$ cat src/rtl/record_deserializer_if.sv
// Record-path bus between the recorder controller / ADC side and the
// record_deserializer: control inputs, serial link and clip-memory write port.
interface record_deserializer_if #(
    parameter int unsigned ADDR_W   = 17,
    parameter int unsigned SAMPLE_W = 8
) ();
    logic                enableDes;
    logic [ADDR_W-1:0]   startAddress;
    logic                serialIn;
    logic                bitClkOut;
    logic                memWe;
    logic [ADDR_W-1:0]   memAddr;
    logic [SAMPLE_W-1:0] memData;
    logic [15:0]         sampleCount;
    logic                busy;
    logic                clipFull;

    // Controller / ADC / memory side
    modport master (
        output enableDes,
        output startAddress,
        output serialIn,
        input  bitClkOut,
        input  memWe,
        input  memAddr,
        input  memData,
        input  sampleCount,
        input  busy,
        input  clipFull
    );

    // Deserializer side
    modport slave (
        input  enableDes,
        input  startAddress,
        input  serialIn,
        output bitClkOut,
        output memWe,
        output memAddr,
        output memData,
        output sampleCount,
        output busy,
        output clipFull
    );
endinterface

$ cat src/rtl/record_deserializer.sv
// record_deserializer: generates the ADC bit clock, shifts serial samples in
// MSB first and writes each assembled sample to consecutive clip-memory
// addresses while enableDes is held high.
// Optional feature macro: REC_CLIP_LIMIT_EN -- stop writing after
// CLIP_SAMPLES samples and park in HOLD with a sticky clipFull flag.
// All outputs are registered; they are computed from the next state so that
// they line up with the state they belong to.
module record_deserializer #(
    parameter int unsigned SAMPLE_W     = 8,
    parameter int unsigned ADDR_W       = 17,
    parameter int unsigned CLK_DIV      = 4,
    parameter int unsigned CLIP_SAMPLES = 8000
) (
    input  logic                  clock,
    input  logic                  ResetB,
    record_deserializer_if.slave  bus
);

    localparam int unsigned DCW = (CLK_DIV > 2) ? $clog2(CLK_DIV) : 1;
    localparam int unsigned BCW = (SAMPLE_W > 2) ? $clog2(SAMPLE_W) : 1;
    localparam logic [DCW-1:0] DIV_LAST = DCW'(CLK_DIV - 1);
    localparam logic [DCW-1:0] DIV_HALF = DCW'(CLK_DIV / 2);
    localparam logic [BCW-1:0] BIT_LAST = BCW'(SAMPLE_W - 1);

`ifdef REC_CLIP_LIMIT_EN
    typedef enum logic [2:0] {
        IDLE  = 3'd0,
        LOAD  = 3'd1,
        SHIFT = 3'd2,
        WRITE = 3'd3,
        HOLD  = 3'd4
    } state_t;
`else
    typedef enum logic [2:0] {
        IDLE  = 3'd0,
        LOAD  = 3'd1,
        SHIFT = 3'd2,
        WRITE = 3'd3
    } state_t;
`endif

    state_t              state_q, state_d;
    logic [SAMPLE_W-1:0] shift_q, shift_d;
    logic [BCW-1:0]      bit_cnt_q, bit_cnt_d;
    logic [DCW-1:0]      div_cnt_q, div_cnt_d;
    logic [ADDR_W-1:0]   addr_q, addr_d;
    logic [15:0]         sample_count_q, sample_count_d;
    logic                clip_full_q, clip_full_d;
    logic                mem_we_q, mem_we_d;
    logic [ADDR_W-1:0]   mem_addr_q, mem_addr_d;
    logic [SAMPLE_W-1:0] mem_data_q, mem_data_d;
    logic                bit_clk_q, bit_clk_d;
    logic                busy_q, busy_d;

    // Next-state and datapath logic: divider, bit counter, shifter, address.
    always_comb begin
        state_d        = state_q;
        shift_d        = shift_q;
        bit_cnt_d      = bit_cnt_q;
        div_cnt_d      = div_cnt_q;
        addr_d         = addr_q;
        sample_count_d = sample_count_q;
        clip_full_d    = clip_full_q;
        case (state_q)
            IDLE: begin
                if (bus.enableDes) begin
                    state_d = LOAD;
                end else begin
                    state_d = IDLE;
                end
            end
            LOAD: begin
                addr_d         = bus.startAddress;
                shift_d        = {SAMPLE_W{1'b0}};
                bit_cnt_d      = {BCW{1'b0}};
                div_cnt_d      = {DCW{1'b0}};
                sample_count_d = 16'h0000;
                clip_full_d    = 1'b0;
                state_d        = SHIFT;
            end
            SHIFT: begin
                if (!bus.enableDes) begin
                    // Abort: the partial sample is thrown away.
                    state_d   = IDLE;
                    shift_d   = {SAMPLE_W{1'b0}};
                    bit_cnt_d = {BCW{1'b0}};
                    div_cnt_d = {DCW{1'b0}};
                end else if (div_cnt_q == DIV_LAST) begin
                    div_cnt_d = {DCW{1'b0}};
                    shift_d   = {shift_q[SAMPLE_W-2:0], bus.serialIn};
                    if (bit_cnt_q == BIT_LAST) begin
                        bit_cnt_d = {BCW{1'b0}};
                        state_d   = WRITE;
                    end else begin
                        bit_cnt_d = bit_cnt_q + BCW'(1);
                    end
                end else begin
                    div_cnt_d = div_cnt_q + DCW'(1);
                end
            end
            WRITE: begin
                addr_d = addr_q + ADDR_W'(1);
                if (sample_count_q != 16'hFFFF) begin
                    sample_count_d = sample_count_q + 16'd1;
                end else begin
                    sample_count_d = sample_count_q;
                end
`ifdef REC_CLIP_LIMIT_EN
                if (sample_count_d == 16'(CLIP_SAMPLES)) begin
                    state_d     = HOLD;
                    clip_full_d = 1'b1;
                end else if (bus.enableDes) begin
                    state_d = SHIFT;
                end else begin
                    state_d = IDLE;
                end
`else
                if (bus.enableDes) begin
                    state_d = SHIFT;
                end else begin
                    state_d = IDLE;
                end
`endif
            end
`ifdef REC_CLIP_LIMIT_EN
            HOLD: begin
                if (!bus.enableDes) begin
                    state_d = IDLE;
                end else begin
                    state_d = HOLD;
                end
            end
`endif
            default: begin
                state_d = IDLE;
            end
        endcase
    end

    // Output logic, evaluated on the next state so the registered outputs
    // are valid during the cycle of the state they describe.
    always_comb begin
        mem_we_d   = 1'b0;
        mem_addr_d = {ADDR_W{1'b0}};
        mem_data_d = {SAMPLE_W{1'b0}};
        bit_clk_d  = 1'b0;
        busy_d     = (state_d != IDLE);
        if (state_d == WRITE) begin
            mem_we_d   = 1'b1;
            mem_addr_d = addr_d;
            mem_data_d = shift_d;
        end else begin
            mem_we_d = 1'b0;
        end
        if (state_d == SHIFT) begin
            bit_clk_d = (div_cnt_d < DIV_HALF);
        end else begin
            bit_clk_d = 1'b0;
        end
    end

    // State, datapath and output registers with asynchronous clear.
    always_ff @(posedge clock or negedge ResetB) begin
        if (!ResetB) begin
            state_q        <= IDLE;
            shift_q        <= {SAMPLE_W{1'b0}};
            bit_cnt_q      <= {BCW{1'b0}};
            div_cnt_q      <= {DCW{1'b0}};
            addr_q         <= {ADDR_W{1'b0}};
            sample_count_q <= 16'h0000;
            clip_full_q    <= 1'b0;
            mem_we_q       <= 1'b0;
            mem_addr_q     <= {ADDR_W{1'b0}};
            mem_data_q     <= {SAMPLE_W{1'b0}};
            bit_clk_q      <= 1'b0;
            busy_q         <= 1'b0;
        end else begin
            state_q        <= state_d;
            shift_q        <= shift_d;
            bit_cnt_q      <= bit_cnt_d;
            div_cnt_q      <= div_cnt_d;
            addr_q         <= addr_d;
            sample_count_q <= sample_count_d;
            clip_full_q    <= clip_full_d;
            mem_we_q       <= mem_we_d;
            mem_addr_q     <= mem_addr_d;
            mem_data_q     <= mem_data_d;
            bit_clk_q      <= bit_clk_d;
            busy_q         <= busy_d;
        end
    end

`ifdef REC_CLIP_LIMIT_EN
    assign bus.clipFull = clip_full_q;
`else
    // Without the clip limit the flag register never sets; the limit value
    // is only referenced so the parameter list is identical in both builds.
    logic [15:0] unused_clip_limit_s;
    assign unused_clip_limit_s = 16'(CLIP_SAMPLES) ^ {15'd0, clip_full_q};
    assign bus.clipFull = 1'b0;
`endif

    assign bus.bitClkOut   = bit_clk_q;
    assign bus.memWe       = mem_we_q;
    assign bus.memAddr     = mem_addr_q;
    assign bus.memData     = mem_data_q;
    assign bus.sampleCount = sample_count_q;
    assign bus.busy        = busy_q;

endmodule

$ cat src/flat_wrapper.sv
// flat-port wrapper written by rule: the top's interface ports become plain ports
module record_deserializer_flat 
#(
    parameter int unsigned SAMPLE_W     = 8,
    parameter int unsigned ADDR_W       = 17,
    parameter int unsigned CLK_DIV      = 4,
    parameter int unsigned CLIP_SAMPLES = 8000
)
  (clock, ResetB, bus_enableDes, bus_startAddress, bus_serialIn, bus_bitClkOut, bus_memWe, bus_memAddr, bus_memData, bus_sampleCount, bus_busy, bus_clipFull);
  record_deserializer_if #(.ADDR_W(ADDR_W), .SAMPLE_W(SAMPLE_W)) bus_i ();
  input  logic clock;
  input  logic ResetB;
  input wire logic [$bits(bus_i.enableDes)-1:0] bus_enableDes;
  input wire logic [$bits(bus_i.startAddress)-1:0] bus_startAddress;
  input wire logic [$bits(bus_i.serialIn)-1:0] bus_serialIn;
  output wire logic [$bits(bus_i.bitClkOut)-1:0] bus_bitClkOut;
  output wire logic [$bits(bus_i.memWe)-1:0] bus_memWe;
  output wire logic [$bits(bus_i.memAddr)-1:0] bus_memAddr;
  output wire logic [$bits(bus_i.memData)-1:0] bus_memData;
  output wire logic [$bits(bus_i.sampleCount)-1:0] bus_sampleCount;
  output wire logic [$bits(bus_i.busy)-1:0] bus_busy;
  output wire logic [$bits(bus_i.clipFull)-1:0] bus_clipFull;
  assign bus_i.enableDes = bus_enableDes;
  assign bus_i.startAddress = bus_startAddress;
  assign bus_i.serialIn = bus_serialIn;
  assign bus_bitClkOut = bus_i.bitClkOut;
  assign bus_memWe = bus_i.memWe;
  assign bus_memAddr = bus_i.memAddr;
  assign bus_memData = bus_i.memData;
  assign bus_sampleCount = bus_i.sampleCount;
  assign bus_busy = bus_i.busy;
  assign bus_clipFull = bus_i.clipFull;
  record_deserializer #(.SAMPLE_W(SAMPLE_W), .ADDR_W(ADDR_W), .CLK_DIV(CLK_DIV), .CLIP_SAMPLES(CLIP_SAMPLES)) u_core (.clock(clock), .ResetB(ResetB), .bus(bus_i));
endmodule
$ cat config.mk
export PLATFORM = asap7
export DESIGN_NAME = record_deserializer_flat
export DESIGN_NICKNAME = d
export VERILOG_FILES = /design/src/rtl/record_deserializer_if.sv /design/src/rtl/record_deserializer.sv /design/src/flat_wrapper.sv
export SDC_FILE = /design/constraint.sdc
export NUM_CORES = 1
export LEC_CHECK = 0
export BUFFER_PORTS_ARGS = -buffer_cell BUFx3_ASAP7_75t_R
export CAP_MARGIN = 20
export CORE_MARGIN = 2
export CORE_UTILIZATION = 58
export CORNER = TC
export CTS_BUF_LIST = BUFx16f_ASAP7_75t_R
export CTS_CLUSTER_SIZE = 28
export DETAILED_ROUTE_END_ITERATION = 6
export PLACE_DENSITY = 0.78
export SLEW_MARGIN = 20
export SYNTH_ARGS = -nofsm -noshare
export SYNTH_HDL_FRONTEND = slang
export SYNTH_SLANG_ARGS = --single-unit
$ cat constraint.sdc
# times in ps, capacitances in fF
create_clock -name clock -period 442 [get_ports clock]
set_clock_uncertainty 5 [all_clocks]
set_input_delay 132.6 -clock clock [delete_from_list [all_inputs] [get_ports clock]]
set_output_delay 132.6 -clock clock [all_outputs]
set_load 2 [all_outputs]
$ cat asap7_excerpts/config.mk
# Excerpt of asap7/config.mk
# A value set with ?= is a default, which the design's own settings replace.
export DONT_USE_CELLS          = *x1p*_ASAP7* *xp*_ASAP7*
export DONT_USE_CELLS          += SDF* ICG*
export IO_PLACER_H             ?= M4
export IO_PLACER_V             ?= M5
export PLACE_DENSITY ?= 0.60
export MIN_ROUTING_LAYER       ?= M2
export MIN_CLK_ROUTING_LAYER   ?= M4
export MAX_ROUTING_LAYER       ?= M7
$ cat asap7_excerpts/tech.lef
# Excerpt of asap7/lef/asap7_tech_1x_201209.lef
LAYER M2
  TYPE ROUTING ;
  DIRECTION HORIZONTAL ;
  WIDTH 0.018 ;
  PITCH 0.045 0.036 ;
END M2
LAYER M3
  TYPE ROUTING ;
  DIRECTION VERTICAL ;
  PITCH 0.036 ;
  WIDTH 0.018 ;
END M3
LAYER M4
  TYPE ROUTING ;
  DIRECTION HORIZONTAL ;
  PITCH 0.048 ;
  WIDTH 0.024 ;
END M4
LAYER M5
  TYPE ROUTING ;
  DIRECTION VERTICAL ;
  PITCH 0.048 ;
  WIDTH 0.024 ;
END M5
LAYER M6
  TYPE ROUTING ;
  DIRECTION HORIZONTAL ;
  PITCH 0.064 ;
  WIDTH 0.032 ;
END M6
LAYER M7
  TYPE ROUTING ;
  DIRECTION VERTICAL ;
  PITCH 0.064 ;
  WIDTH 0.032 ;
  TYPE ROUTING ;
  DIRECTION VERTICAL ;
END M7
# Excerpt of asap7/lef/asap7sc7p5t_28_R_1x_220121a.lef
SITE asap7sc7p5t
  CLASS CORE ;
  SIZE 0.054 BY 0.270 ;
END asap7sc7p5t
$ cat asap7_excerpts/setRC.tcl
# Excerpt of asap7/setRC.tcl
# kohm/um and fF/um, for estimates until the routed wires are extracted.
set_layer_rc -layer M2 -resistance 4.62311E-02 -capacitance 1.84542E-01
set_layer_rc -layer M3 -resistance 3.63251E-02 -capacitance 1.53955E-01
set_layer_rc -layer M4 -resistance 2.03083E-02 -capacitance 1.89434E-01
set_layer_rc -layer M5 -resistance 1.93005E-02 -capacitance 1.71593E-01
set_layer_rc -layer M6 -resistance 1.18619E-02 -capacitance 1.76146E-01
set_layer_rc -layer M7 -resistance 1.25311E-02 -capacitance 1.47030E-01
set_wire_rc -signal -resistance 3.23151E-02 -capacitance 1.73323E-01
set_wire_rc -clock -resistance 5.13971E-02 -capacitance 1.44549E-01
$ cat asap7_excerpts/cells.lib
/* Parts of the Liberty data used for synthesis and timing (excerpt, values as in the source). It
   holds, for a selection of cell families, the type with the most instances after synthesis of run
   1. It also covers part of the worst setup path after synthesis of run 1. Delay tables are given
   for some arcs of that path, cut to the rows and columns near its slews and loads. The other
   tables are samples, cut to their first index points. Units and nominal conditions, the same in
   each file, are given once. Other cells, attributes and tables are omitted. */
/* asap7/lib/NLDM/asap7sc7p5t_INVBUF_RVT_TT_nldm_220122.lib.gz */
library (asap7sc7p5t_INVBUF_RVT_TT_nldm_211120) {
  delay_model : table_lookup;
  capacitive_load_unit (1,ff);
  leakage_power_unit : "1pW";
  time_unit : "1ps";
  voltage_unit : "1V";
  nom_temperature : 25;
  nom_voltage : 0.7;
  operating_conditions (PVT_0P7V_25C) {
    process : 1;
    temperature : 25;
    voltage : 0.7;
  }
  lu_table_template (delay_template_7x7_x1) {
    variable_1 : input_net_transition;
    variable_2 : total_output_net_capacitance;
  }
  cell (BUFx3_ASAP7_75t_R) {
    area : 0.08748;
    pin (Y) {
      direction : output;
      function : "A";
      max_capacitance : 92.16;
      timing () {
        related_pin : "A";
        timing_sense : positive_unate;
        timing_type : combinational;
        cell_fall (delay_template_7x7_x1) {
          index_1 ("5, 10, 20, 40");
          index_2 ("5.76, 11.52, 23.04");
          values ( \
            "22.6254, 29.2754, 41.9648", \
            "24.3236, 30.9962, 43.6936", \
            "27.9728, 34.4761, 47.1618", \
            "34.4179, 41.1153, 53.6814" \
          );
        }
      }
    }
    pin (A) {
      direction : input;
      capacitance : 0.62959;
      rise_capacitance : 0.62959;
      fall_capacitance : 0.629566;
    }
  }
  cell (INVx1_ASAP7_75t_R) {
    area : 0.04374;
    leakage_power () {
      value : 51.1588;
    }
    pin (Y) {
      direction : output;
      function : "!A";
      max_capacitance : 46.08;
    }
    pin (A) {
      direction : input;
      capacitance : 0.619928;
      rise_capacitance : 0.619928;
      fall_capacitance : 0.619647;
    }
  }
  cell (INVx4_ASAP7_75t_R) {
    area : 0.08748;
    pin (Y) {
      direction : output;
      function : "!A";
      max_capacitance : 184.32;
      timing () {
        related_pin : "A";
        timing_sense : negative_unate;
        timing_type : combinational;
        cell_rise (delay_template_7x7_x1) {
          index_1 ("10, 20, 40");
          index_2 ("2.88, 5.76, 11.52");
          values ( \
            "8.37148, 11.3026, 17.0486", \
            "11.1416, 14.9496, 20.9625", \
            "14.9641, 20.2065, 28.0286" \
          );
        }
      }
    }
    pin (A) {
      direction : input;
      capacitance : 2.33645;
      rise_capacitance : 2.3361;
      fall_capacitance : 2.33645;
    }
  }
}
/* asap7/lib/NLDM/asap7sc7p5t_SEQ_RVT_TT_nldm_220123.lib */
library (asap7sc7p5t_SEQ_RVT_TT_nldm_220123) {
  power_lut_template (passive_power_template_7x1) {
    variable_1 : input_transition_time;
  }
  cell (DFFASRHQNx1_ASAP7_75t_R) {
    area : 0.37908;
    leakage_power () {
      value : 288.555;
    }
    pin (QN) {
      direction : output;
      function : "IQN";
      max_capacitance : 46.08;
    }
    pin (CLK) {
      direction : input;
      capacitance : 0.462899;
      rise_capacitance : 0.462899;
      fall_capacitance : 0.461096;
      internal_power () {
        when : "(!D * !RESETN * !SETN * !QN)";
        rise_power (passive_power_template_7x1) {
          index_1 ("5, 10, 20");
          values ( \
            "0.267014, 0.264108, 0.259228" \
          );
        }
      }
    }
    pin (D) {
      direction : input;
      capacitance : 0.561679;
      rise_capacitance : 0.561679;
      fall_capacitance : 0.558755;
    }
    pin (RESETN) {
      direction : input;
      capacitance : 0.73979;
      rise_capacitance : 0.73979;
      fall_capacitance : 0.737324;
    }
    pin (SETN) {
      direction : input;
      capacitance : 1.07945;
      rise_capacitance : 1.07724;
      fall_capacitance : 1.07945;
    }
    ff (IQN,IQNN) {
      clear : "!SETN";
      clocked_on : "CLK";
      next_state : "!D";
      preset : "!RESETN";
    }
  }
}
/* asap7/lib/NLDM/asap7sc7p5t_SIMPLE_RVT_TT_nldm_211120.lib.gz */
library (asap7sc7p5t_SIMPLE_RVT_TT_nldm_211120) {
  lu_table_template (delay_template_7x7_x1) {
    variable_1 : input_net_transition;
    variable_2 : total_output_net_capacitance;
  }
  cell (AND2x2_ASAP7_75t_R) {
    area : 0.08748;
    leakage_power () {
      value : 149.786;
    }
    pin (Y) {
      direction : output;
      function : "(A * B)";
      max_capacitance : 92.16;
      timing () {
        related_pin : "A";
        timing_sense : positive_unate;
        timing_type : combinational;
        cell_rise (delay_template_7x7_x1) {
          index_1 ("10, 20");
          index_2 ("1.44, 2.88");
          values ( \
            "20.8447, 24.452", \
            "23.1758, 26.7769" \
          );
        }
      }
    }
    pin (A) {
      direction : input;
      capacitance : 0.483326;
      rise_capacitance : 0.483326;
      fall_capacitance : 0.470103;
    }
    pin (B) {
      direction : input;
      capacitance : 0.526322;
      rise_capacitance : 0.526025;
      fall_capacitance : 0.526322;
    }
  }
  cell (NAND2x1_ASAP7_75t_R) {
    area : 0.08748;
    leakage_power () {
      value : 91.2355;
    }
    pin (Y) {
      direction : output;
      function : "(!A) + (!B)";
      max_capacitance : 46.08;
    }
    pin (A) {
      direction : input;
      capacitance : 0.990183;
      rise_capacitance : 0.990183;
      fall_capacitance : 0.953971;
    }
    pin (B) {
      direction : input;
      capacitance : 0.990331;
      rise_capacitance : 0.988843;
      fall_capacitance : 0.990331;
    }
  }
  cell (NAND2x2_ASAP7_75t_R) {
    area : 0.1458;
    pin (Y) {
      direction : output;
      function : "(!A) + (!B)";
      max_capacitance : 92.16;
      timing () {
        related_pin : "A";
        timing_sense : negative_unate;
        timing_type : combinational;
        cell_fall (delay_template_7x7_x1) {
          index_1 ("5, 10");
          index_2 ("1.44, 2.88, 5.76");
          values ( \
            "7.44226, 9.55739, 13.724", \
            "8.75903, 10.8969, 15.0795" \
          );
        }
      }
    }
    pin (A) {
      direction : input;
      capacitance : 1.92205;
      rise_capacitance : 1.92205;
      fall_capacitance : 1.84754;
    }
    pin (B) {
      direction : input;
      capacitance : 2.03952;
      rise_capacitance : 2.03814;
      fall_capacitance : 2.03952;
    }
  }
  cell (OR2x6_ASAP7_75t_R) {
    area : 0.17496;
    pin (Y) {
      direction : output;
      function : "(A) + (B)";
      max_capacitance : 184.32;
      timing () {
        related_pin : "B";
        timing_sense : positive_unate;
        timing_type : combinational;
        cell_fall (delay_template_7x7_x1) {
          index_1 ("10, 20, 40");
          index_2 ("5.76, 11.52, 23.04");
          values ( \
            "29.956, 34.509, 42.0964", \
            "32.5773, 37.1415, 44.7348", \
            "37.5154, 42.0863, 49.6706" \
          );
        }
      }
    }
    pin (A) {
      direction : input;
      capacitance : 1.01676;
      rise_capacitance : 1.01676;
      fall_capacitance : 1.01614;
    }
    pin (B) {
      direction : input;
      capacitance : 1.00292;
      rise_capacitance : 0.98079;
      fall_capacitance : 1.00292;
    }
  }
  cell (OR3x1_ASAP7_75t_R) {
    area : 0.08748;
    leakage_power () {
      value : 98.7865;
    }
    pin (Y) {
      direction : output;
      function : "(A) + (B) + (C)";
      max_capacitance : 46.08;
    }
    pin (A) {
      direction : input;
      capacitance : 0.591509;
      rise_capacitance : 0.591509;
      fall_capacitance : 0.589412;
    }
    pin (B) {
      direction : input;
      capacitance : 0.553062;
      rise_capacitance : 0.541743;
      fall_capacitance : 0.553062;
    }
    pin (C) {
      direction : input;
      capacitance : 0.553348;
      rise_capacitance : 0.540973;
      fall_capacitance : 0.553348;
    }
  }
  cell (OR4x1_ASAP7_75t_R) {
    area : 0.10206;
    pin (Y) {
      direction : output;
      function : "(A) + (B) + (C) + (D)";
      max_capacitance : 46.08;
      timing () {
        related_pin : "D";
        timing_sense : positive_unate;
        timing_type : combinational;
        cell_fall (delay_template_7x7_x1) {
          index_1 ("10, 20, 40");
          index_2 ("0.72, 1.44, 2.88");
          values ( \
            "37.6846, 41.7428, 48.3407", \
            "39.549, 43.6281, 50.2253", \
            "42.9612, 47.0284, 53.5922" \
          );
        }
      }
    }
    pin (A) {
      direction : input;
      capacitance : 0.596175;
      rise_capacitance : 0.596175;
      fall_capacitance : 0.592498;
    }
    pin (B) {
      direction : input;
      capacitance : 0.551855;
      rise_capacitance : 0.541074;
      fall_capacitance : 0.551855;
    }
    pin (C) {
      direction : input;
      capacitance : 0.547777;
      rise_capacitance : 0.537029;
      fall_capacitance : 0.547777;
    }
    pin (D) {
      direction : input;
      capacitance : 0.567232;
      rise_capacitance : 0.554792;
      fall_capacitance : 0.567232;
    }
  }
}
Use of the excerpt's cells after synthesis of run 1
Instances and area: DFFASRHQNx1 (count 76, area of all instances 28.810 µm²); INVx1 (count 60, area of all instances 2.624 µm²); OR3x1 (count 28, area of all instances 2.449 µm²); NAND2x1 (count 25, area of all instances 2.187 µm²); AND2x2 (count 24, area of all instances 2.100 µm²); OR4x1 (count 11, area of all instances 1.123 µm²); BUFx3 (count 8, area of all instances 0.700 µm²); OR2x6 (count 1, area of all instances 0.175 µm²); NAND2x2 (count 1, area of all instances 0.146 µm²); INVx4 (count 1, area of all instances 0.087 µm²); types not in the excerpt (29) (count 160, area of all instances 16.709 µm²); total (count 395, area of all instances 57.110 µm²).

Worst setup path after synthesis of run 1, arc by arc
No wires, ideal clock.

Path type: input -> register. Input arrival: 132.6 ps.

Arcs: NAND2x2 (arc A->Y, edges rise->fall, slew at the input 0.0 ps, output load 4.63 fF, cell delay 10.7 ps); OR4x1 (arc D->Y, edges fall->fall, slew at the input 19.0 ps, output load 0.63 fF, cell delay 38.9 ps); BUFx3 (arc A->Y, edges fall->fall, slew at the input 13.7 ps, output load 9.62 fF, cell delay 30.1 ps); OR3x1 (arc C->Y, edges fall->fall, slew at the input 25.9 ps, output load 1.96 fF, cell delay 38.0 ps); OR2x6 (arc B->Y, edges fall->fall, slew at the input 20.7 ps, output load 6.32 fF, cell delay 33.2 ps); INVx4 (arc A->Y, edges fall->rise, slew at the input 15.8 ps, output load 3.98 fF, cell delay 11.3 ps); BUFx3 (arc A->Y, edges rise->rise, slew at the input 13.0 ps, output load 5.37 fF, cell delay 24.1 ps); AND2x2 (arc A->Y, edges rise->rise, slew at the input 19.9 ps, output load 0.56 fF, cell delay 21.0 ps).

Data arrival time: 339.9 ps. Required time: 418.3 ps. Path slack: 78.4 ps.

==> flow_summary.toml, run 1 <==
[power]
power_switching_uw = 271
p_int_uw = 441
pwr-share-comb_pct = 32.5
ir_drop_v = 0.00418
seq_power_share_pct = 33.6
power_leakage_nw = 52.4
switching_share_pct = 38.0
power.total_uw = 712
clkPwrFrac_pct = 33.9
power.density_nw_per_um2 = 10200

[clock_tree]
cts_setup_buffers = 0
htree_levels = 3
clock_latency_ps = 48
cts_max_path_buffers = 2
root_buffer = "BUFx16f"
numCtsBuffers = 9
ctsHoldBuffers = 0
cts_tree = "built"
clkSinkCount = 76
clkTransAtPathRegs_ps = 12
cts_resized = 0

[final_layout]
diodes = 0
finalNetCount = 541
nFillCells = 504
area_delta_synth_final_pct = 22.8
layout_common_cells = "DFFASRHQNx1, TIEHIx1, BUFx3, INVx1, OR3x1"
layout-drive-gt1-share_pct = 28.6

[route]
antenna_left = 0
drcViolationCount = 0
wl_um = 1100
viasPerCell = 6.59
dr.pass1.iters = 2
routedWlPerCell_um = 1.84
vias = 3935
first_iter_violations = 132

[sta]
maxSlewViolCount = 0
tns_ps = 0
period_share_pct = 85.6
fmax_mhz = 2640
grt_setup_unrepaired = "no"
worstMarginPinSlew_ps = 165
fin_crit_ps = 378
relSlewSlack_pct = 48.4
setup_viol = 0
hold_viol = 0

[die]
die_h_um = 13.9
core_sq_um = 95.5
io_pins = 66
start_util_pct = 59.8
die_x_um = 13.9
dieArea_sq_um = 194
rows = 36

[synth]
yosys_warnings = 1
synth-simple-area-share_pct = 23.2
ys_types = 39
synthXorXnorAreaFrac_pct = 0.587
yosysSeqAreaShare_pct = 50.4
synth_adder_area_share_pct = 0
synth_area_sq_um = 57.1
avgSynthCellArea_sq_um = 0.145
syn_inst = 395
yosysTopAreaCell = "DFFASRHQNx1"
synth_comb_area_leader = "simple AND/OR/NAND/NOR gates"
synth-compound-area-share_pct = 16.3
ys_ff_latch = 76
yosys-top-cells-area = "DFFASRHQNx1, INVx1, OR3x1"
synth_top_cell_area_share_pct = 50.4

[place]
gp_congestion = 0.561
io_buffers = 64
hpwl_um = 808

[global_route]
grt_usage_pct = 6.93
grt_pass1_vias = 3693
grt_max_degree = 77
grt_pass1_wl_um = 1780
grt-ovfl-total = 0

[status]
status = "finished, final reports clean"

[setup_path]
cp-start-kind = "register"
cp-end-kind = "register"
crit_fanout = 20
worstPathRequired_ps = 465
crit_type = "register to register"
cp_data_arrival_time_ps = 401

[job]
drv_cap = 0

[worst_hold_path]
hold_path.class = "register to register"
-- sequential cells by signal (all words and copies together), names as in the netlist --
register / cells
u_core.bit_cnt_q: 3
u_core.bus.memData: 8
u_core.addr_q: 17
u_core.bus.memAddr: 17
u_core.state_q: 2
u_core.bus.memWe: 1
u_core.bus.bitClkOut: 1
u_core.div_cnt_q: 2
u_core.bus.busy: 1
u_core.shift_q: 8
u_core.bus.sampleCount: 16
-- per-stage QoR --
step / utilization [%] / worst slack, ps / hold WS (ps) / std cells / cell area, sq um
2_1_floorplan: - / 78.4 / 47.9 / 470 / 60.4
3_3_place_gp: 68.9 / 68.0 / 50.2 / 579 / 65.8
3_5_place_dp: 68.9 / 62.4 / 49.5 / 579 / 65.8
4_1_cts: 72.8 / 67.7 / 49.1 / 595 / 69.5
5_1_grt: 73.4 / 49.1 / 52.0 / 597 / 70.1
6_report: 73.4 / 63.8 / 49.0 / 597 / 70.1
-- metal layers --
layer / routed length, um / share of wire [%] / global-route usage (%) / vias up
M7: 0 / 0 / 0 / -
M6: 0 / 0 / 0 / 0
M5: 38 / 3.5 / 2.25 / 0
M4: 108 / 9.8 / 2.94 / 43
M3: 558 / 51 / 14.1 / 227
M2: 393 / 36 / 14.5 / 2179
M1: - / - / - / 1486
-- synth_stat cells (all sizes together) --
cell type and n:
AO222 1, AOI22 1, OR5 8, OA21 14
NOR3 1, DFFASRHQN 76, AOI211 1, OR2 9
NOR2 8, BUF 31, XNOR2 2, AND4 4
AOI21 4, NAND2 26, OA211 10, AO22 2
NAND3 2, OAI22 8, AND2 26, INV 61
OR4 11, AO221 2, OR3 28, OAI21 16
TIELO 1, AO32 2, AND3 16, AND5 1
TIEHI 1, AO21 22
-- layout make-up --
cell class,instances,area (sq um),share of cell area (%)
Tie cell,77,3.37,4.80
Tap cell,72,2.10,2.99
Inverter,61,2.71,3.87
Clock inverter,7,0.816,1.16
Multi-Input combinational cell,225,22.9,32.6
Sequential cell,76,28.8,41.1
Clock buffer,9,2.89,4.12
Timing Repair Buffer,70,6.59,9.40
-- worst paths after layout --
check                                       start                        end  slack [ps]  cells past startpoint
worst max-delay path            u_core.state_q[0]      u_core.bus.memData[7]          64                      5
worst min-delay path            u_core.shift_q[7]          u_core.shift_q[7]          49                      1
worst max register to register  u_core.state_q[0]      u_core.bus.memData[7]          64                      5
worst min register to register  u_core.shift_q[7]          u_core.shift_q[7]          49                      1
max in group asynchronous                  ResetB  u_core.bus.sampleCount[7]         247                      3
min in group asynchronous                  ResetB      u_core.bus.memData[6]          85                      1
-- kinds of logic after synthesis --
family,count (synthesis)
AO/OA/AOI/OAI,83
XOR/XNOR,2
buffers and inverters,92
flip-flops,76
other,2
AND/OR/NAND/NOR,140
-- power by group through the flow --
stage	sequential [mW]	clock, mW	combinational [mW]
2_1_floorplan	0.220	0	0.229
3_3_place_gp	0.240	0	0.227
3_5_place_dp	0.242	0	0.228
4_1_cts	0.239	0.243	0.229
5_1_grt	0.243	0.251	0.243
6_report	0.239	0.241	0.232
-- critical path: stages (launching register included) --
cell,delay [ps]
DFFASRHQNx1,78
INVx1,50
NAND2x1,94
NAND2x1,68
OAI22x1,32
AND2x2,27
Note: power is estimated with default switching activity, not from simulation.
==> run 2: changes to the inputs <==
--- a/config.mk
+++ b/config.mk
@@ -8,12 +8,12 @@
 export BUFFER_PORTS_ARGS = -buffer_cell BUFx3_ASAP7_75t_R
 export CAP_MARGIN = 20
 export CORE_MARGIN = 2
-export CORE_UTILIZATION = 58
+export CORE_UTILIZATION = 45
 export CORNER = TC
 export CTS_BUF_LIST = BUFx16f_ASAP7_75t_R
 export CTS_CLUSTER_SIZE = 28
 export DETAILED_ROUTE_END_ITERATION = 6
-export PLACE_DENSITY = 0.78
+export PLACE_DENSITY = 0.63
 export SLEW_MARGIN = 20
 export SYNTH_ARGS = -nofsm -noshare
 export SYNTH_HDL_FRONTEND = slang
==> flow_summary.toml, run 2 (synthesis results as in run 1) <==
[status]
status = "finished, final reports clean"

[job]
drv_cap = 0

[setup_path]
worstPathRequired_ps = 477
crit_fanout = 16
cp-start-kind = "register"
cp_data_arrival_time_ps = 375
crit_type = "register to register"
cp-end-kind = "register"
reg2reg_depth = 6

[final_layout]
area_delta_synth_final_pct = 23.0
multi_input_area_sq_um = 22.9
diodes = 0
layout-drive-gt1-share_pct = 28.7
nFillCells = 687
final_cell_area_sq_um = 70.2
layout_common_cells = "DFFASRHQNx1, TIEHIx1, BUFx3, INVx1, OR3x1"
finalNetCount = 542
seq_area_sq_um = 28.8

[sta]
grt_setup_unrepaired = "no"
maxSlewViolCount = 0
period_share_pct = 77.0
hold_viol = 0
tns_ps = 0
setup_viol = 0
fin_crit_ps = 340
setup_slack_ps = 102
fmax_mhz = 2940
worstMarginPinSlew_ps = 127
relSlewSlack_pct = 60.4

[global_route]
grt_usage_pct = 6.10
grt_pass1_vias = 3642
grt_max_degree = 77
grt-ovfl-total = 0
grt_pass1_wl_um = 1830

[clock_tree]
cts_max_path_buffers = 2
cts_resized = 0
ctsHoldBuffers = 0
htree_levels = 3
clock_latency_ps = 49
numCtsBuffers = 9
cts_tree = "built"
root_buffer = "BUFx16f"
cts_setup_buffers = 0
clkSinkCount = 76
clkTransAtPathRegs_ps = 11

[route]
first_iter_violations = 171
wl_m3_um = 550
vias = 3896
drcViolationCount = 0
routedWlPerCell_um = 1.89
wl_m2_um = 455
viasPerCell = 6.41
wl_m4_um = 97
wl_um = 1150
dr.max_layer_used = "M5"
antenna_left = 0
dr.pass1.iters = 4

[die]
core_sq_um = 124
die_x_um = 15.3
die_h_um = 15.3
io_pins = 66
rows = 41
dieArea_sq_um = 233
start_util_pct = 46.2

[place]
gp_congestion = 0.539
place_ws_ps = 63.7
place_area_sq_um = 66.2
io_buffers = 64
hpwl_um = 824

[worst_hold_path]
holdPathStages = 1
hold_path.class = "register to register"

[power]
ir_drop_v = 0.00509
power.density_nw_per_um2 = 10100
power_leakage_nw = 52.4
-- run 2: changes by cell type in the layout (fill, tap and decap cells not counted), sizes merged --
cell     previous run  this run
CKINVDC             1         0
BUF                79        80
INV                67        68
-- run 2: where the power goes --
group          switching (mW)  leakage, nW  internal (mW)  total (mW)
Clock                  0.0893         5.14          0.145       0.234
Sequential             0.0519         11.4          0.187       0.239
Combinational           0.126         35.9          0.108       0.234
-- run 2: per-layer routing --
| metal | GRT usage (%) | up-vias |
|---|---|---|
| M1 | - | 1488 |
| M2 | 13.8 | 2154 |
| M3 | 11.7 | 204 |
| M4 | 2.46 | 50 |
| M5 | 2.05 | 0 |
| M6 | 0 | 0 |
| M7 | 0 | - |
-- run 2: metrics by stage --
stage	util (%)	hold slack (ps)	cells	power [mW]
after floorplan	-	47.9	470	0.449
after global placement	53.5	49.2	590	0.471
after detailed placement	53.5	49.5	590	0.474
after CTS	56.2	49.3	606	0.710
after global routing	56.7	50.3	608	0.734
final	56.7	49.1	608	0.708
-- run 2: area by class of cell --
cell class	count	share of cell area [%]
Sequential cell	76	41.0
Tap cell	82	3.41
Clock inverter	7	0.727
Tie cell	77	4.80
Inverter	61	3.86
Clock buffer	9	4.11
Multi-Input combinational cell	225	32.6
Timing Repair Buffer	71	9.51
-- run 2: worst max-delay path, cell delays in order, from the launching register on --
cell         delay [ps]
DFFASRHQNx1         107
BUFx3                52
OR2x2                41
OR5x1                49
OA21x2               19
OA211x2              37
AND2x4               20
-- run 2: worst paths after layout --
| kind | start | to | slack (ps) |
|---|---|---|---|
| max | u_core.state_q[1] | u_core.bus.memAddr[11] | 102 |
| min | u_core.shift_q[7] | u_core.shift_q[7] | 49 |
| max reg2reg | u_core.state_q[1] | u_core.bus.memAddr[11] | 102 |
| min reg2reg | u_core.shift_q[7] | u_core.shift_q[7] | 49 |
| max in group asynchronous | ResetB | u_core.bus.sampleCount[9] | 299 |
| min in group asynchronous | ResetB | u_core.bus.memData[4] | 75 |
==> run 3: changes to the inputs <==
--- a/config.mk
+++ b/config.mk
@@ -5,6 +5,7 @@
 export SDC_FILE = /design/constraint.sdc
 export NUM_CORES = 1
 export LEC_CHECK = 0
+export ABC_AREA = 1
 export BUFFER_PORTS_ARGS = -buffer_cell BUFx3_ASAP7_75t_R
 export CAP_MARGIN = 20
 export CORE_MARGIN = 2
==> constraint.sdc (replaced) <==
# times in ps, capacitances in fF
create_clock -name clock -period 327 [get_ports clock]
set_clock_uncertainty 5 [all_clocks]
set_input_delay 98.1 -clock clock [delete_from_list [all_inputs] [get_ports clock]]
set_output_delay 98.1 -clock clock [all_outputs]
set_load 2 [all_outputs]
==> flow_summary.toml, run 3 <==
[synth]
ys_async_sr_fraction_pct = 100
synth_common_cells = "DFFASRHQNx1, INVx1, NOR2x1"
yosysMostFrequentCell = "DFFASRHQNx1"
avgSynthCellArea_sq_um = 0.150
yosysTopAreaCell = "DFFASRHQNx1"
yosys_warnings = 1
yosysSeqAreaShare_pct = 47.8
ys_ff_latch = 76
synth_ff_type = "DFFASRHQNx1"
yosys-top-cells-area = "DFFASRHQNx1, NOR2x1, INVx1"
ys_types = 38
synth_top_cell_area_share_pct = 47.8
synth_area_sq_um = 60.2
syn_inst = 402

[setup_path]
cp-endpoint = "bus_sampleCount[11]"
rrSetupSlack_ps = 34
cpMostUsedCell = "BUFx3"
max_stage_delay_ps = 69
crit_fanout = 5
reg2reg_from = "u_core.state_q[0]"
cp-end-kind = "output pin"
reg2reg_depth = 5
worstPathRequired_ps = 224
cp_data_arrival_time_ps = 195
slowest_stage = "DFFASRHQNx1"
crit_cells = 3
crit_type = "register to output pin"
crit_path_cell_trace = "BUFx3, INVx1, BUFx3"
crit_path_start = "u_core.bus.sampleCount[11]"
worstPathBufferInverterCount = 3
path_delay_family = "buffers and inverters"
cp-start-kind = "register"
reg2reg_to = "u_core.bus.memAddr[5]"

[die]
core_sq_um = 130
io_pins = 66
dieArea_sq_um = 242
rows = 42
die_x_um = 15.6
start_util_pct = 46.2
die_h_um = 15.6

[power]
power.density_nw_per_um2 = 12800
p_int_uw = 576
power_leakage_nw = 56.1
clkPwrFrac_pct = 34.5
pwr-share-comb_pct = 33.4
ir_drop_v = 0.00495
power_switching_uw = 377
switching_share_pct = 39.6
seq_power_share_pct = 32.1

[clock_tree]
cts_resized = 0
cts_max_path_buffers = 2
numCtsBuffers = 9
cts_setup_buffers = 0
clock_latency_ps = 49
cts_tree = "built"
ctsHoldBuffers = 0
root_buffer = "BUFx16f"
clkSinkCount = 76
clkTransAtPathRegs_ps = 12
htree_levels = 3

[sta]
setup_slack_ps = 28.6
setup_viol = 0
tns_ps = 0
hold_viol = 0
hold_ws_ps = 48.3
fmax_mhz = 3350
relSlewSlack_pct = 69.7
period_share_pct = 91.2
fin_crit_ps = 298
grt_setup_unrepaired = "no"
maxSlewViolCount = 0
worstMarginPinSlew_ps = 97.1

[final_layout]
finalNetCount = 570
layout_common_cells = "DFFASRHQNx1, TIEHIx1, BUFx3, INVx1, NOR2x1"
diodes = 0
area_delta_synth_final_pct = 24.1
nFillCells = 700
final_cell_area_sq_um = 74.7
layout-drive-gt1-share_pct = 31.8
utilization_pct = 57.3

[route]
vias = 3778
routedWlPerCell_um = 1.70
viasPerCell = 5.92
antenna_left = 0
first_iter_violations = 73
drcViolationCount = 0
dr.pass1.iters = 3
wl_um = 1080

[place]
hpwl_um = 832
place_ws_ps = 37.8
io_buffers = 64
place_area_sq_um = 71.2
gp_congestion = 0.539

[global_route]
grt_pass1_wl_um = 1780
grt_pass1_vias = 3610
grt-ovfl-total = 0
grt_max_degree = 49
grt_usage_pct = 5.73

[status]
status = "finished, final reports clean"

[worst_hold_path]
hold_path.class = "register to register"

[job]
drv_cap = 0
-- run 3: cell types whose count changed after synthesis, sizes merged, moves of 8 or more --
cell   before  now
BUF        31   12
OR5         8    0
OR2         9    0
NAND3       2   10
NAND2      26   35
INV        61   82
AOI22       1   11
AOI21       4   21
NOR2        8   46
OR4        11    0
OA21       14    4
AND3       16    6
OR3        28    4
OA211      10    0
-- run 3: routing by layer --
layer | GRT usage, % | routed length, um | vias to the layer above
M7 | 0 | 0 | -
M6 | 0 | 0 | 0
M5 | 2.60 | 50 | 0
M4 | 2.31 | 86 | 48
M3 | 10.8 | 520 | 149
M2 | 12.4 | 425 | 2114
M1 | - | - | 1467
-- run 3: logic make-up (layout without fill, tap and decap cells) --
group	Yosys count	in the layout	synth area share, %
AOI/OAI and AO/OA	87	87	17.2
xor gates and xnor gates	8	8	2.13
buffers and inverters	94	171	8.50
DFF	76	76	47.8
other	2	77	0.145
and+or+nand+nor	135	135	24.2
-- run 3: area by class of cell --
class	count	area, sq um	area share, %
tie	77	3.37	4.51
inverter	82	3.89	5.21
timing repair buffer	73	6.50	8.70
multi-input combinational	230	26.2	35.1
sequential	76	28.8	38.5
clock buffer	9	2.89	3.86
clock inverter	7	0.627	0.839
tap	84	2.45	3.28
-- run 3: how the worst min path moves through the flow --
stage                                  from           endpoint  slack [ps]  cells after the start
after floorplan           u_core.shift_q[7]  u_core.shift_q[7]          47                      1
after global placement    u_core.shift_q[7]  u_core.shift_q[7]          49                      1
after detailed placement  u_core.shift_q[7]  u_core.shift_q[7]          50                      1
after CTS                 u_core.shift_q[7]  u_core.shift_q[7]          49                      1
after global routing      u_core.shift_q[7]  u_core.shift_q[7]          50                      1
final                     u_core.shift_q[7]  u_core.shift_q[7]          48                      1
-- run 3: per-stage QoR --
stage / std cells / power (mW)
6_report: 638 / 0.953
5_1_grt: 638 / 0.992
4_1_cts: 638 / 0.959
3_5_place_dp: 622 / 0.629
3_3_place_gp: 622 / 0.625
2_1_floorplan: 477 / 0.585
-- run 3: worst register-to-register path, stage delays in order (launching register included) --
cell and delay (ps):
DFFASRHQNx1 89, NOR2x1 57, INVx3 46, OR3x1 41, NAND2x1 14, AND2x2 22
-- run 3: power groups by stage --
stage / Sequential, mW / Clock (mW) / Combinational (mW)
after CTS: 0.307 / 0.332 / 0.320
after global placement: 0.309 / 0 / 0.316
final: 0.306 / 0.329 / 0.318
after detailed placement: 0.310 / 0 / 0.319
after floorplan: 0.303 / 0 / 0.282
after global routing: 0.311 / 0.343 / 0.338
